## src/rtl/pipeline_hazard_ctrl.sv

```systemverilog
// Pipeline hazard controller: stall/flush/forward decisions plus memory-wait FSM and stall counters.
// Optional macro FORWARDING_EN enables E-stage operand forwarding (otherwise stall on any RAW).
module pipeline_hazard_ctrl (
  input  logic        clk,
  input  logic        rst_n,
  input  logic [4:0]  rs1_addr_d_i,
  input  logic [4:0]  rs2_addr_d_i,
  input  logic [4:0]  rs1_addr_e_i,
  input  logic [4:0]  rs2_addr_e_i,
  input  logic [4:0]  rd_addr_e_i,
  input  logic        reg_write_e_i,
  input  logic [1:0]  result_src_e_i,
  input  logic [4:0]  rd_addr_m_i,
  input  logic        reg_write_m_i,
  input  logic [4:0]  rd_addr_w_i,
  input  logic        reg_write_w_i,
  input  logic        pc_src_e_i,
  input  logic        dmem_req_m_i,
  input  logic        dmem_ready_i,
  output logic        stall_f_o,
  output logic        stall_d_o,
  output logic        stall_e_o,
  output logic        stall_m_o,
  output logic        flush_d_o,
  output logic        flush_e_o,
  output logic [1:0]  forward_a_e_o,
  output logic [1:0]  forward_b_e_o,
  output logic [1:0]  state_o,
  output logic        timeout_o,
  output logic [15:0] stall_cnt_o
);

  localparam logic [1:0] StRun     = 2'b00;
  localparam logic [1:0] StMemWait = 2'b01;

  logic        mem_wait;
  logic        hit_e;
  logic        data_hazard;
  logic [1:0]  state_q, state_d;
  logic [7:0]  wait_cnt_q, wait_cnt_d;
  logic        timeout_q, timeout_d;
  logic [15:0] stall_cnt_q, stall_cnt_d;

  assign mem_wait = dmem_req_m_i & ~dmem_ready_i;

  // x0 is excluded from every match so it never stalls or forwards.
  assign hit_e = reg_write_e_i && (rd_addr_e_i != 5'd0) &&
                 ((rd_addr_e_i == rs1_addr_d_i) || (rd_addr_e_i == rs2_addr_d_i));

`ifdef FORWARDING_EN
  assign data_hazard = hit_e && (result_src_e_i == 2'b01);

  always_comb begin
    forward_a_e_o = 2'b00;
    if (reg_write_m_i && (rd_addr_m_i != 5'd0) && (rd_addr_m_i == rs1_addr_e_i)) begin
      forward_a_e_o = 2'b10;
    end else if (reg_write_w_i && (rd_addr_w_i != 5'd0) && (rd_addr_w_i == rs1_addr_e_i)) begin
      forward_a_e_o = 2'b01;
    end
  end

  always_comb begin
    forward_b_e_o = 2'b00;
    if (reg_write_m_i && (rd_addr_m_i != 5'd0) && (rd_addr_m_i == rs2_addr_e_i)) begin
      forward_b_e_o = 2'b10;
    end else if (reg_write_w_i && (rd_addr_w_i != 5'd0) && (rd_addr_w_i == rs2_addr_e_i)) begin
      forward_b_e_o = 2'b01;
    end
  end
`else
  logic hit_m;
  logic hit_w;
  logic unused_fwd_inputs;

  assign hit_m = reg_write_m_i && (rd_addr_m_i != 5'd0) &&
                 ((rd_addr_m_i == rs1_addr_d_i) || (rd_addr_m_i == rs2_addr_d_i));
  assign hit_w = reg_write_w_i && (rd_addr_w_i != 5'd0) &&
                 ((rd_addr_w_i == rs1_addr_d_i) || (rd_addr_w_i == rs2_addr_d_i));

  // Without forwarding every in-flight writer is a hazard until it retires.
  assign data_hazard = hit_e | hit_m | hit_w;

  assign forward_a_e_o = 2'b00;
  assign forward_b_e_o = 2'b00;

  assign unused_fwd_inputs = ^{rs1_addr_e_i, rs2_addr_e_i, result_src_e_i};
`endif

  // Priority: memory wait > redirect > data hazard.
  always_comb begin
    stall_f_o = 1'b0;
    stall_d_o = 1'b0;
    stall_e_o = 1'b0;
    stall_m_o = 1'b0;
    flush_d_o = 1'b0;
    flush_e_o = 1'b0;
    if (mem_wait) begin
      stall_f_o = 1'b1;
      stall_d_o = 1'b1;
      stall_e_o = 1'b1;
      stall_m_o = 1'b1;
    end else if (pc_src_e_i) begin
      flush_d_o = 1'b1;
      flush_e_o = 1'b1;
    end else if (data_hazard) begin
      stall_f_o = 1'b1;
      stall_d_o = 1'b1;
      flush_e_o = 1'b1;
    end
  end

  always_comb begin
    state_d     = state_q;
    wait_cnt_d  = wait_cnt_q;
    timeout_d   = timeout_q;
    stall_cnt_d = stall_cnt_q;

    case (state_q)
      StRun: begin
        if (mem_wait) begin
          state_d    = StMemWait;
          wait_cnt_d = 8'd0;
        end
      end
      StMemWait: begin
        if (!mem_wait) begin
          state_d = StRun;
        end else if (wait_cnt_q != 8'hFF) begin
          wait_cnt_d = wait_cnt_q + 8'd1;
        end
      end
      default: state_d = StRun;
    endcase

    if (wait_cnt_d == 8'hFF) begin
      timeout_d = 1'b1;
    end

    if (stall_f_o && (stall_cnt_q != 16'hFFFF)) begin
      stall_cnt_d = stall_cnt_q + 16'd1;
    end
  end

  always_ff @(posedge clk or negedge rst_n) begin
    if (!rst_n) begin
      state_q     <= StRun;
      wait_cnt_q  <= 8'd0;
      timeout_q   <= 1'b0;
      stall_cnt_q <= 16'd0;
    end else begin
      state_q     <= state_d;
      wait_cnt_q  <= wait_cnt_d;
      timeout_q   <= timeout_d;
      stall_cnt_q <= stall_cnt_d;
    end
  end

  assign state_o     = state_q;
  assign timeout_o   = timeout_q;
  assign stall_cnt_o = stall_cnt_q;

endmodule
```

## config.mk

```make
export PLATFORM = ihp-sg13g2
export DESIGN_NAME = pipeline_hazard_ctrl
export DESIGN_NICKNAME = d
export VERILOG_FILES = /design/src/rtl/pipeline_hazard_ctrl.sv
export SDC_FILE = /design/constraint.sdc
export NUM_CORES = 1
export LEC_CHECK = 0
export ABC_AREA = 1
export BUFFER_PORTS_ARGS = -buffer_cell sg13g2_buf_2
export CORE_ASPECT_RATIO = 0.9
export CORE_MARGIN = 25
export CORE_UTILIZATION = 56
export CTS_CLUSTER_DIAMETER = 40
export CTS_CLUSTER_SIZE = 8
export DETAILED_ROUTE_END_ITERATION = 10
export GPL_TIMING_DRIVEN = 0
export PLACE_DENSITY = 0.85
export SLEW_MARGIN = 15
export SYNTH_ARGS = -nofsm -noshare
export SYNTH_HDL_FRONTEND = slang
export SYNTH_SLANG_ARGS = --single-unit
```

## constraint.sdc

```tcl
create_clock -name clk -period 4.4 [get_ports clk]
set_input_delay 0.44 -clock clk [delete_from_list [all_inputs] [get_ports clk]]
set_output_delay 0.44 -clock clk [all_outputs]
set_load 0.05 [all_outputs]
```

==> results.yml, run 1 <==
run_status:
  status: "complete, no violations"
worst_setup_path:
  cp-startpoint: "rs2_addr_d_i[1]"
  reg2reg_from: "stall_cnt_o[1]"
  r2r_end: "stall_cnt_o[8]"
  crit_type: "in2out"
  cp.required_ns: 3.96
  arrival_ns: 1.91
  worstRegToRegCells: 13
  crit_path_end: "stall_f_o"
  r2r_slack_ns: 2.23
  cp-start-kind: "input pin"
  cp_max_fo: 8
  endpoint_kind: "output port"
placed_design:
  place_congestion: 0.537
  dp.cells: 329
  portBuffers: 56
  dpl.hpwl_um: 6040
cts:
  cts_resized: 0
  cts_buffer_depth: 2
  cts_tree: "built"
  htree_levels: 2
  cts_buffers: 5
  cts_setup_buffers: 0
  cts_root_buffer: "buf_4"
  clk_latency_ns: 0.19
  postCtsHoldBufs: 0
  cts_sinks: 26
  cts.clk_slew.worst_paths_ns: 0.04
yosys:
  syn_inst: 259
  ys_ff_latch: 26
  synth_area_um2: 3410
  yosys_warnings: 1
  ys_types: 22
  synth_mux_area_share_pct: 0
  yosysSeqAreaShare_pct: 37.3
  avgSynthCellArea_um2: 13.2
  synth_compound_area_share_pct: 8.60
  synth_xor_area_share_pct: 13.6
  synth_comb_area_leader: "simple AND/OR/NAND/NOR gates"
  synth-simple-area-share_pct: 31.4
floorplan:
  row_count: 19
  io_pins: 74
  dieWidth_um: 132
  initial_core_util_pct: 58.3
  dieArea_um2: 16400
  die_h_um: 124
  tapCellCount: 0
  coreArea_um2: 5860
pwr:
  power_uw: 606
  leakagePower_uw: 0.132
  p_per_area_nw_per_um2: 147
  ir_drop_mv: 2.22
layout:
  final_cell_mix: "buf_2 (56), nand2_1 (44), inv_1 (36)"
  antenna_cells: 0
  fin_cells: 336
  area_growth_pct: 20.3
  layout_commonest_cell: "buf_2"
  drive_gt1_share_pct: 23.8
  fin_nets: 381
detailed_routing:
  drc: 0
  antenna_left: 0
  vias: 1790
  first_pass_iters: 4
  avgViaCountPerCell: 5.33
  post_drt_wl_per_cell_um: 21.2
  routed_wl_um: 7140
  drt-initial-drc-count: 94
timing:
  finalHoldViolCount: 0
  fin_setup_tns_ns: 0
  min_period_over_period_pct: 53.4
  skew_ns: 0.00531
  worst_pin_slew_ns: 0.379
  max_freq_mhz: 426
  setup_viol: 0
  drv_fanout: 0
  min_period_ns: 2.35
  maxSlewViolCount: 0
  slew-limit-headroom_pct: 84.9
  rsz0062_at_grt: "false"
global_routing:
  grt_pass1_wl_um: 11300
  grt_use_total_pct: 6.01
  antenna_found_initial: 0
  first_global_vias: 1805
  grt-ovfl-total: 0
  grt_max_degree: 9
run:
  cap_violations: 0
min_path:
  hp-class: "reg2reg"
[power breakdown]
group / internal [uW] / total [uW] / switching, uW
clock: 43.4 / 93.3 / 49.8
combinational: 53.4 / 149 / 95.3
sequential: 347 / 364 / 16.9
[Yosys cell counts, drive strengths merged]
cell type | instances | area [um^2]
a21o | 1 | 12.7
nor3 | 6 | 76.2
nor2b | 7 | 63.5
nand3 | 23 | 209
nand4 | 7 | 76.2
buf | 12 | 118
xnor2 | 23 | 334
nand2b | 5 | 45.4
nand2 | 57 | 461
a22oi | 5 | 54.2
dfrbpq | 26 | 1270
xor2 | 9 | 131
a21oi | 7 | 63.5
nor4 | 3 | 32.7
o21ai | 18 | 163
tielo | 1 | 7.26
nor2 | 15 | 109
inv | 34 | 185
[sequential cells by signal, indices dropped and copies added, names as in the netlist]
name / cells
stall_cnt_o: 16
state_o: 1
timeout_o: 1
wait_cnt_q: 8
[metrics by stage]
step	hold WS (ns)	util, %	setup slack (ns)	instance area (um^2)
6_report	0.286	70.1	2.05	4110
2_1_floorplan	0.304	-	2.29	3440
4_1_cts	0.290	70.1	2.04	4110
5_1_grt	0.303	70.1	1.84	4110
3_3_place_gp	0.273	67.4	2.27	3950
3_5_place_dp	0.275	68.7	2.05	4020
[worst min-delay path by stage]
stage,cells past startpoint,slack [ns],end,start
floorplan,2,0.30,wait_cnt_q[6],wait_cnt_q[6]
global placement,1,0.27,timeout_o,timeout_o
detailed placement,1,0.28,timeout_o,timeout_o
CTS,1,0.29,timeout_o,timeout_o
global route,1,0.30,timeout_o,timeout_o
finish,1,0.29,timeout_o,timeout_o
[cells by family after synthesis]
| logic type | Yosys count |
|---|---|
| AOI/OAI and AO/OA | 31 |
| xor gates and xnor gates | 32 |
| buffers and inverters | 46 |
| DFF | 26 |
| other | 1 |
| and+or+nand+nor | 123 |
[area by class of cell]
| class | count | area [um^2] |
|---|---|---|
| inverter | 34 | 185 |
| tie | 5 | 36.3 |
| buffer | 12 | 118 |
| clock buffer | 5 | 72.6 |
| clock inverter | 2 | 10.9 |
| fill | 288 | 1750 |
| timing repair buffer | 66 | 581 |
| sequential | 26 | 1270 |
| multi-input combinational | 186 | 1830 |
[metal layers]
metal   vias to the layer above  global-route usage [%]  routed length, um
Metal2                      760                    15.9               3980
Metal1                      994                       -                  -
Metal5                        -                       0                  0
Metal4                        0                       0                168
Metal3                       36                    8.93               2990
[worst max-delay path: stages]
cell and delay (ns):
buf_2 0.08, xor2_1 0.10, nor2_1 0.08, nand4_1 0.11, o21ai_1 0.06, nand2_1 0.09
nand3_1 0.07, nand2_1 0.07, nand2_2 0.05, buf_1 0.18, buf_1 0.16, buf_1 0.18
buf_1 0.10, buf_2 0.14
Note: power is estimated with default switching activity, not from simulation.
==> run 2, diff against run 1 <==
--- a/config.mk
+++ b/config.mk
@@ -5,16 +5,16 @@
 export SDC_FILE = /design/constraint.sdc
 export NUM_CORES = 1
 export LEC_CHECK = 0
-export ABC_AREA = 1
+export ABC_AREA = 0
 export BUFFER_PORTS_ARGS = -buffer_cell sg13g2_buf_2
 export CORE_ASPECT_RATIO = 0.9
 export CORE_MARGIN = 25
-export CORE_UTILIZATION = 56
+export CORE_UTILIZATION = 50
 export CTS_CLUSTER_DIAMETER = 40
 export CTS_CLUSTER_SIZE = 8
 export DETAILED_ROUTE_END_ITERATION = 10
 export GPL_TIMING_DRIVEN = 0
-export PLACE_DENSITY = 0.85
+export PLACE_DENSITY = 0.78
 export SLEW_MARGIN = 15
 export SYNTH_ARGS = -nofsm -noshare
 export SYNTH_HDL_FRONTEND = slang
==> constraint.sdc (replaced) <==
create_clock -name clk -period 2.4 [get_ports clk]
set_input_delay 0.24 -clock clk [delete_from_list [all_inputs] [get_ports clk]]
set_output_delay 0.24 -clock clk [all_outputs]
set_load 0.05 [all_outputs]
==> run 2 against run 1 <==
Against the previous run:
- clock-buffer cell count did not move
- global-route usage fell by 0.41 points
- combinational power rose by 72%
- setup slack got worse by 1.4 ns
- synthesized cell count fell by 27%
- non-clock buffer count fell by 4
- sequential share of layout area rose by 3.5 points
- flip-flop and latch count did not move
- worst hold slack improved by 0.0063 ns
- clock power rose by 76%
- routed wire length fell by 7.0%
- largest cell class unchanged
==> results.yml, run 2 <==
yosys:
  syn_inst: 190
  ys_types: 26
  yosysSeqAreaShare_pct: 42.1
  ys_ff_latch: 26
  avgSynthCellArea_um2: 15.9
  synthTopCellsByArea: "dfrbpq_1 (42%), xor2_1 (14%), xnor2_1 (6.2%), nor2_1 (3.8%), o21ai_1 (3.3%)"
  synth.top_cell.area_share_pct: 42.1
  synth_flop_cell: "dfrbpq_1"
  synth_common_cells: "xor2_1 (30), dfrbpq_1 (26), nor2_1 (16)"
  yosys_warnings: 1
  yosysTopAreaCell: "dfrbpq_1"
  synth_area_um2: 3020
  yosysMostFrequentCell: "xor2_1"
detailed_routing:
  post_drt_wl_per_cell_um: 25.1
  routed_wl_um: 6640
  drc: 0
  drt-initial-drc-count: 69
  first_pass_iters: 4
  avgViaCountPerCell: 5.62
  vias: 1484
  antenna_left: 0
min_path:
  hold_path_depth: 1
  hp-class: "reg2reg"
cts:
  cts_resized: 0
  cts_buffer_depth: 2
  cts_tree: "built"
  cts_buffers: 5
  cts_root_buffer: "buf_4"
  cts.clk_slew.worst_paths_ns: 0.05
  postCtsHoldBufs: 0
  cts_sinks: 26
  htree_levels: 2
  cts_setup_buffers: 0
  clk_latency_ns: 0.19
floorplan:
  die_h_um: 124
  initial_core_util_pct: 51.9
  coreArea_um2: 5830
  dieArea_um2: 16300
  io_pins: 74
  dieWidth_um: 132
  tapCellCount: 0
  row_count: 19
timing:
  min_period_ns: 1.74
  finalHoldViolCount: 0
  setup_viol: 0
  drv_fanout: 0
  max_freq_mhz: 576
  fin_setup_tns_ns: 0
  worst_pin_slew_ns: 0.289
  skew_ns: 0.00115
  rsz0062_at_grt: "false"
  maxSlewViolCount: 0
  min_period_over_period_pct: 72.3
  slew-limit-headroom_pct: 88.5
layout:
  final_area_um2: 3700
  largest_reg_flops: 16
  final_cell_mix: "buf_2 (58), xor2_1 (30), dfrbpq_1 (26)"
  fill_cells: 329
  layout_commonest_cell: "buf_2"
  drive_gt1_share_pct: 25.4
  antenna_cells: 0
  area_growth_pct: 22.2
  multi_input_area_um2: 1610
  final_core_util_pct: 63.4
  fin_cells: 264
  fin_nets: 309
  ff_latch_area_um2: 1270
worst_setup_path:
  crit_chain: "and4_1 > and2_2 > and3_2 > and2_2 > nand4_1 > buf_4 > buf_1 > nand4_1 > xnor2_1"
  critPathTopFamily: "simple AND/OR/NAND/NOR gates"
  arrival_ns: 1.80
  cp.required_ns: 2.46
  worstRegToRegCells: 9
  critPathBufInv: 2
  endpoint_kind: "flip-flop"
  cp-start-kind: "flip-flop"
  cp_max_fo: 8
  cp.depth: 9
  crit_path_max_incr_delay_ns: 0.28
  slowest_stage: "nand4_1"
  crit_type: "reg2reg"
pwr:
  p_per_area_nw_per_um2: 297
  leakagePower_uw: 0.147
  power_uw: 1100
  ir_drop_mv: 1.74
run:
  cap_violations: 0
global_routing:
  grt_use_total_pct: 5.60
  grt_pass1_wl_um: 10400
  grt-ovfl-total: 0
  antenna_found_initial: 0
  first_global_vias: 1594
  grt_max_degree: 9
placed_design:
  placed_area_um2: 3610
  place_congestion: 0.579
  portBuffers: 56
  dpl.hpwl_um: 5580
  dp.cells: 257
run_status:
  status: "complete, no violations"
==> run 2: changes by cell type in the layout (fill, tap and decap cells not counted), sizes merged, moves of 3 or more <==
cell,change
xor2,+21
buf,-4
o21ai,-7
nand2,-51
and2,+9
and3,+4
and4,+3
nor2b,-7
inv,-27
or4,+4
nor3,+4
nand3,-13
xnor2,-10
==> run 2: area by class of cell <==
type / instances / area share (%)
clock buffer: 5 / 1.96
inverter: 7 / 1.03
buffer: 11 / 2.45
clock inverter: 2 / 0.295
multi-input combinational: 145 / 43.7
sequential: 26 / 34.5
tie: 5 / 0.982
timing repair buffer: 63 / 15.1
==> run 2: per-stage QoR <==
| stage | hold WS, ns | worst slack [ns] |
|---|---|---|
| floorplan | 0.269 | 0.822 |
| global placement | 0.276 | 0.757 |
| detailed placement | 0.278 | 0.677 |
| CTS | 0.297 | 0.672 |
| global route | 0.309 | 0.552 |
| finish | 0.292 | 0.664 |
==> run 2: routing by layer <==
metal   GRT usage, %  routed length (um)  up-vias  share of wire, %
Metal1             -                   -      812                 -
Metal2          13.8                3510      658                53
Metal3          9.10                3060       14                46
Metal4             0                  68        0               1.0
Metal5             0                   0        -                 0
==> run 2: worst paths after layout <==
path	slack [ns]	from	endpoint
max reg2reg	0.66	stall_cnt_o[2]	stall_cnt_o[12]
min reg2reg	0.29	stall_cnt_o[13]	stall_cnt_o[13]
max	0.66	stall_cnt_o[2]	stall_cnt_o[12]
min	0.29	stall_cnt_o[13]	stall_cnt_o[13]
max in group asynchronous	1.73	rst_n	wait_cnt_q[5]
min in group asynchronous	0.37	rst_n	wait_cnt_q[7]
==> run 2: where the power goes <==
group / switching, uW / total, uW / internal (uW)
logic: 164 / 257 / 92.6
clock network: 84.9 / 164 / 79.4
registers: 30.0 / 677 / 646
total: 279 / 1100 / 818
==> run 2: kinds of logic (layout without fill, tap and decap cells) <==
| family | Yosys count | in the layout | share of synthesized area, % |
|---|---|---|---|
| and+or+nand+nor | 74 | 74 | 23.3 |
| xor gates and xnor gates | 43 | 43 | 20.6 |
| AOI/OAI and AO/OA | 26 | 26 | 8.27 |
| DFF | 26 | 26 | 42.1 |
| buffers and inverters | 18 | 88 | 4.26 |
| muxes | 2 | 2 | 1.20 |
| other | 1 | 5 | 0.240 |
==> run 3, diff against run 2 <==
--- a/config.mk
+++ b/config.mk
@@ -5,16 +5,16 @@
 export SDC_FILE = /design/constraint.sdc
 export NUM_CORES = 1
 export LEC_CHECK = 0
-export ABC_AREA = 0
+export ABC_AREA = 1
 export BUFFER_PORTS_ARGS = -buffer_cell sg13g2_buf_2
 export CORE_ASPECT_RATIO = 0.9
 export CORE_MARGIN = 25
-export CORE_UTILIZATION = 50
+export CORE_UTILIZATION = 52
 export CTS_CLUSTER_DIAMETER = 40
 export CTS_CLUSTER_SIZE = 8
 export DETAILED_ROUTE_END_ITERATION = 10
 export GPL_TIMING_DRIVEN = 0
-export PLACE_DENSITY = 0.78
+export PLACE_DENSITY = 0.79
 export SLEW_MARGIN = 15
 export SYNTH_ARGS = -nofsm -noshare
 export SYNTH_HDL_FRONTEND = slang
==> constraint.sdc (replaced) <==
create_clock -name clk -period 1.7 [get_ports clk]
set_input_delay 0.17 -clock clk [delete_from_list [all_inputs] [get_ports clk]]
set_output_delay 0.17 -clock clk [all_outputs]
set_load 0.05 [all_outputs]
==> run 3 against run 2 <==
Against the previous run:
- routed wire length rose by 23%
- power grew 49%
- clock power grew 55%
- critical path depth rose by 5
- sequential power increased by 38%
- final cell count grew 38%
- final area increased by 19%
- fmax rose by 5.8%
- critical endpoint is now stall_cnt_o[14]
==> results.yml, run 3 (synthesized netlist as in run 1, its figures left out) <==
run_status:
  status: "complete, no violations"
worst_setup_path:
  crit_path_max_incr_delay_ns: 0.20
  worstRegToRegCells: 14
  crit_type: "reg2reg"
  cp.depth: 14
  critPathBufInv: 3
  arrival_ns: 1.73
  endpoint_kind: "flip-flop"
  cp-start-kind: "flip-flop"
  crit_chain: "nand2_2 > nor3_2 > nand4_1 > nor3_2 > nand3_1 > buf_1 > buf_1 > buf_1 > nor2_1 > nand2_2 > nor2_2 > nand2_1 > nor2_1 > nor2_1"
  cp.required_ns: 1.79
  critPathTopFamily: "simple AND/OR/NAND/NOR gates"
  cp_max_fo: 3
  slowest_stage: "dfrbpq_2"
pwr:
  power_uw: 1640
  ir_drop_mv: 5.94
  leakagePower_uw: 0.130
  p_per_area_nw_per_um2: 373
timing:
  fin_setup_tns_ns: 0
  setup_viol: 0
  slew-limit-headroom_pct: 90.2
  drv_fanout: 0
  worst_pin_slew_ns: 0.245
  min_period_ns: 1.64
  max_freq_mhz: 609
  skew_ns: 0.00848
  holdWs_ns: 0.0870
  min_period_over_period_pct: 96.5
  maxSlewViolCount: 0
  finalHoldViolCount: 0
cts:
  htree_levels: 2
  cts_buffers: 5
  cts_buffer_depth: 2
  cts_sinks: 26
  cts_root_buffer: "buf_4"
  clk_latency_ns: 0.19
  cts.clk_slew.worst_paths_ns: 0.05
  cts_tree: "built"
  postCtsHoldBufs: 0
global_routing:
  grt-ovfl-total: 0
  grt_use_total_pct: 6.43
  antenna_found_initial: 0
  grt_pass1_wl_um: 12500
  first_global_vias: 1956
  grt_max_degree: 9
floorplan:
  io_pins: 74
  coreArea_um2: 6100
  tapCellCount: 0
  dieWidth_um: 135
  row_count: 19
  initial_core_util_pct: 56.0
  dieArea_um2: 17200
  die_h_um: 127
detailed_routing:
  antenna_left: 0
  drc: 0
  wl_metal3_um: 3260
  routed_wl_um: 8170
  post_drt_wl_per_cell_um: 22.5
  drt-initial-drc-count: 111
  dr_wl_metal4_um: 197
  avgViaCountPerCell: 5.28
  wl_metal2_um: 4710
  first_pass_iters: 4
  vias: 1915
placed_design:
  portBuffers: 56
  dpl.hpwl_um: 6230
  dp.cells: 328
  place_congestion: 0.523
run:
  cap_violations: 0
min_path:
  hold_path_depth: 2
  hp-class: "in2reg"
layout:
  final_cell_mix: "buf_2 (56), nand2_1 (43), buf_1 (41)"
  fill_cells: 312
  layout_commonest_cell: "buf_2"
  largest_reg_flops: 16
  area_growth_pct: 28.9
  fin_cells: 363
  drive_gt1_share_pct: 25.6
  fin_nets: 407
  antenna_cells: 0
==> run 3: layout make-up <==
type | count | area [um^2] | area share, %
clock buffers | 6 | 79.8 | 1.81
inverters | 34 | 187 | 4.25
plain buffers | 12 | 120 | 2.72
multi-input cells | 186 | 1850 | 41.9
repair buffers | 92 | 840 | 19.1
clock inverters | 2 | 10.9 | 0.247
tie cells | 5 | 36.3 | 0.825
flip-flops and latches | 26 | 1280 | 29.1
==> run 3: final timing paths <==
kind / from / to / slack (ns)
max: stall_cnt_o[0] / stall_cnt_o[14] / 0.06
min reg2reg: timeout_o / timeout_o / 0.30
min in group asynchronous: rst_n / stall_cnt_o[1] / 0.31
max in group asynchronous: rst_n / stall_cnt_o[3] / 1.07
min: dmem_ready_i / state_o[0] / 0.09
max reg2reg: stall_cnt_o[0] / stall_cnt_o[14] / 0.06
==> run 3: timing repair <==
action / in CTS / in global routing
setup buffers: 23 / 8
pin swaps: 5 / 9
resized for setup: 6 / 9
cloned: 0 / 0
setup endpoints to repair: 17 / 15
==> run 3: power breakdown <==
group	total [uW]	internal [uW]	switching, uW
Combinational	449	171	278
Sequential	936	904	32.0
Clock	254	119	135
==> run 3: per-stage QoR <==
step           setup WS [ns]  utilization (%)  cell area [um^2]
2_1_floorplan       -0.00647                -              3450
3_3_place_gp         -0.0860             64.9              3960
3_5_place_dp          -0.415             66.0              4020
4_1_cts              0.00400             70.6              4310
5_1_grt              -0.0191             72.1              4400
6_report              0.0587             72.1              4400
==> run 3: layer usage <==
metal	GRT usage, %	share of wire [%]	vias up
Metal1	-	-	1046
Metal2	16.9	58	822
Metal3	9.60	40	47
Metal4	0.0270	2.4	0
Metal5	0	0	-
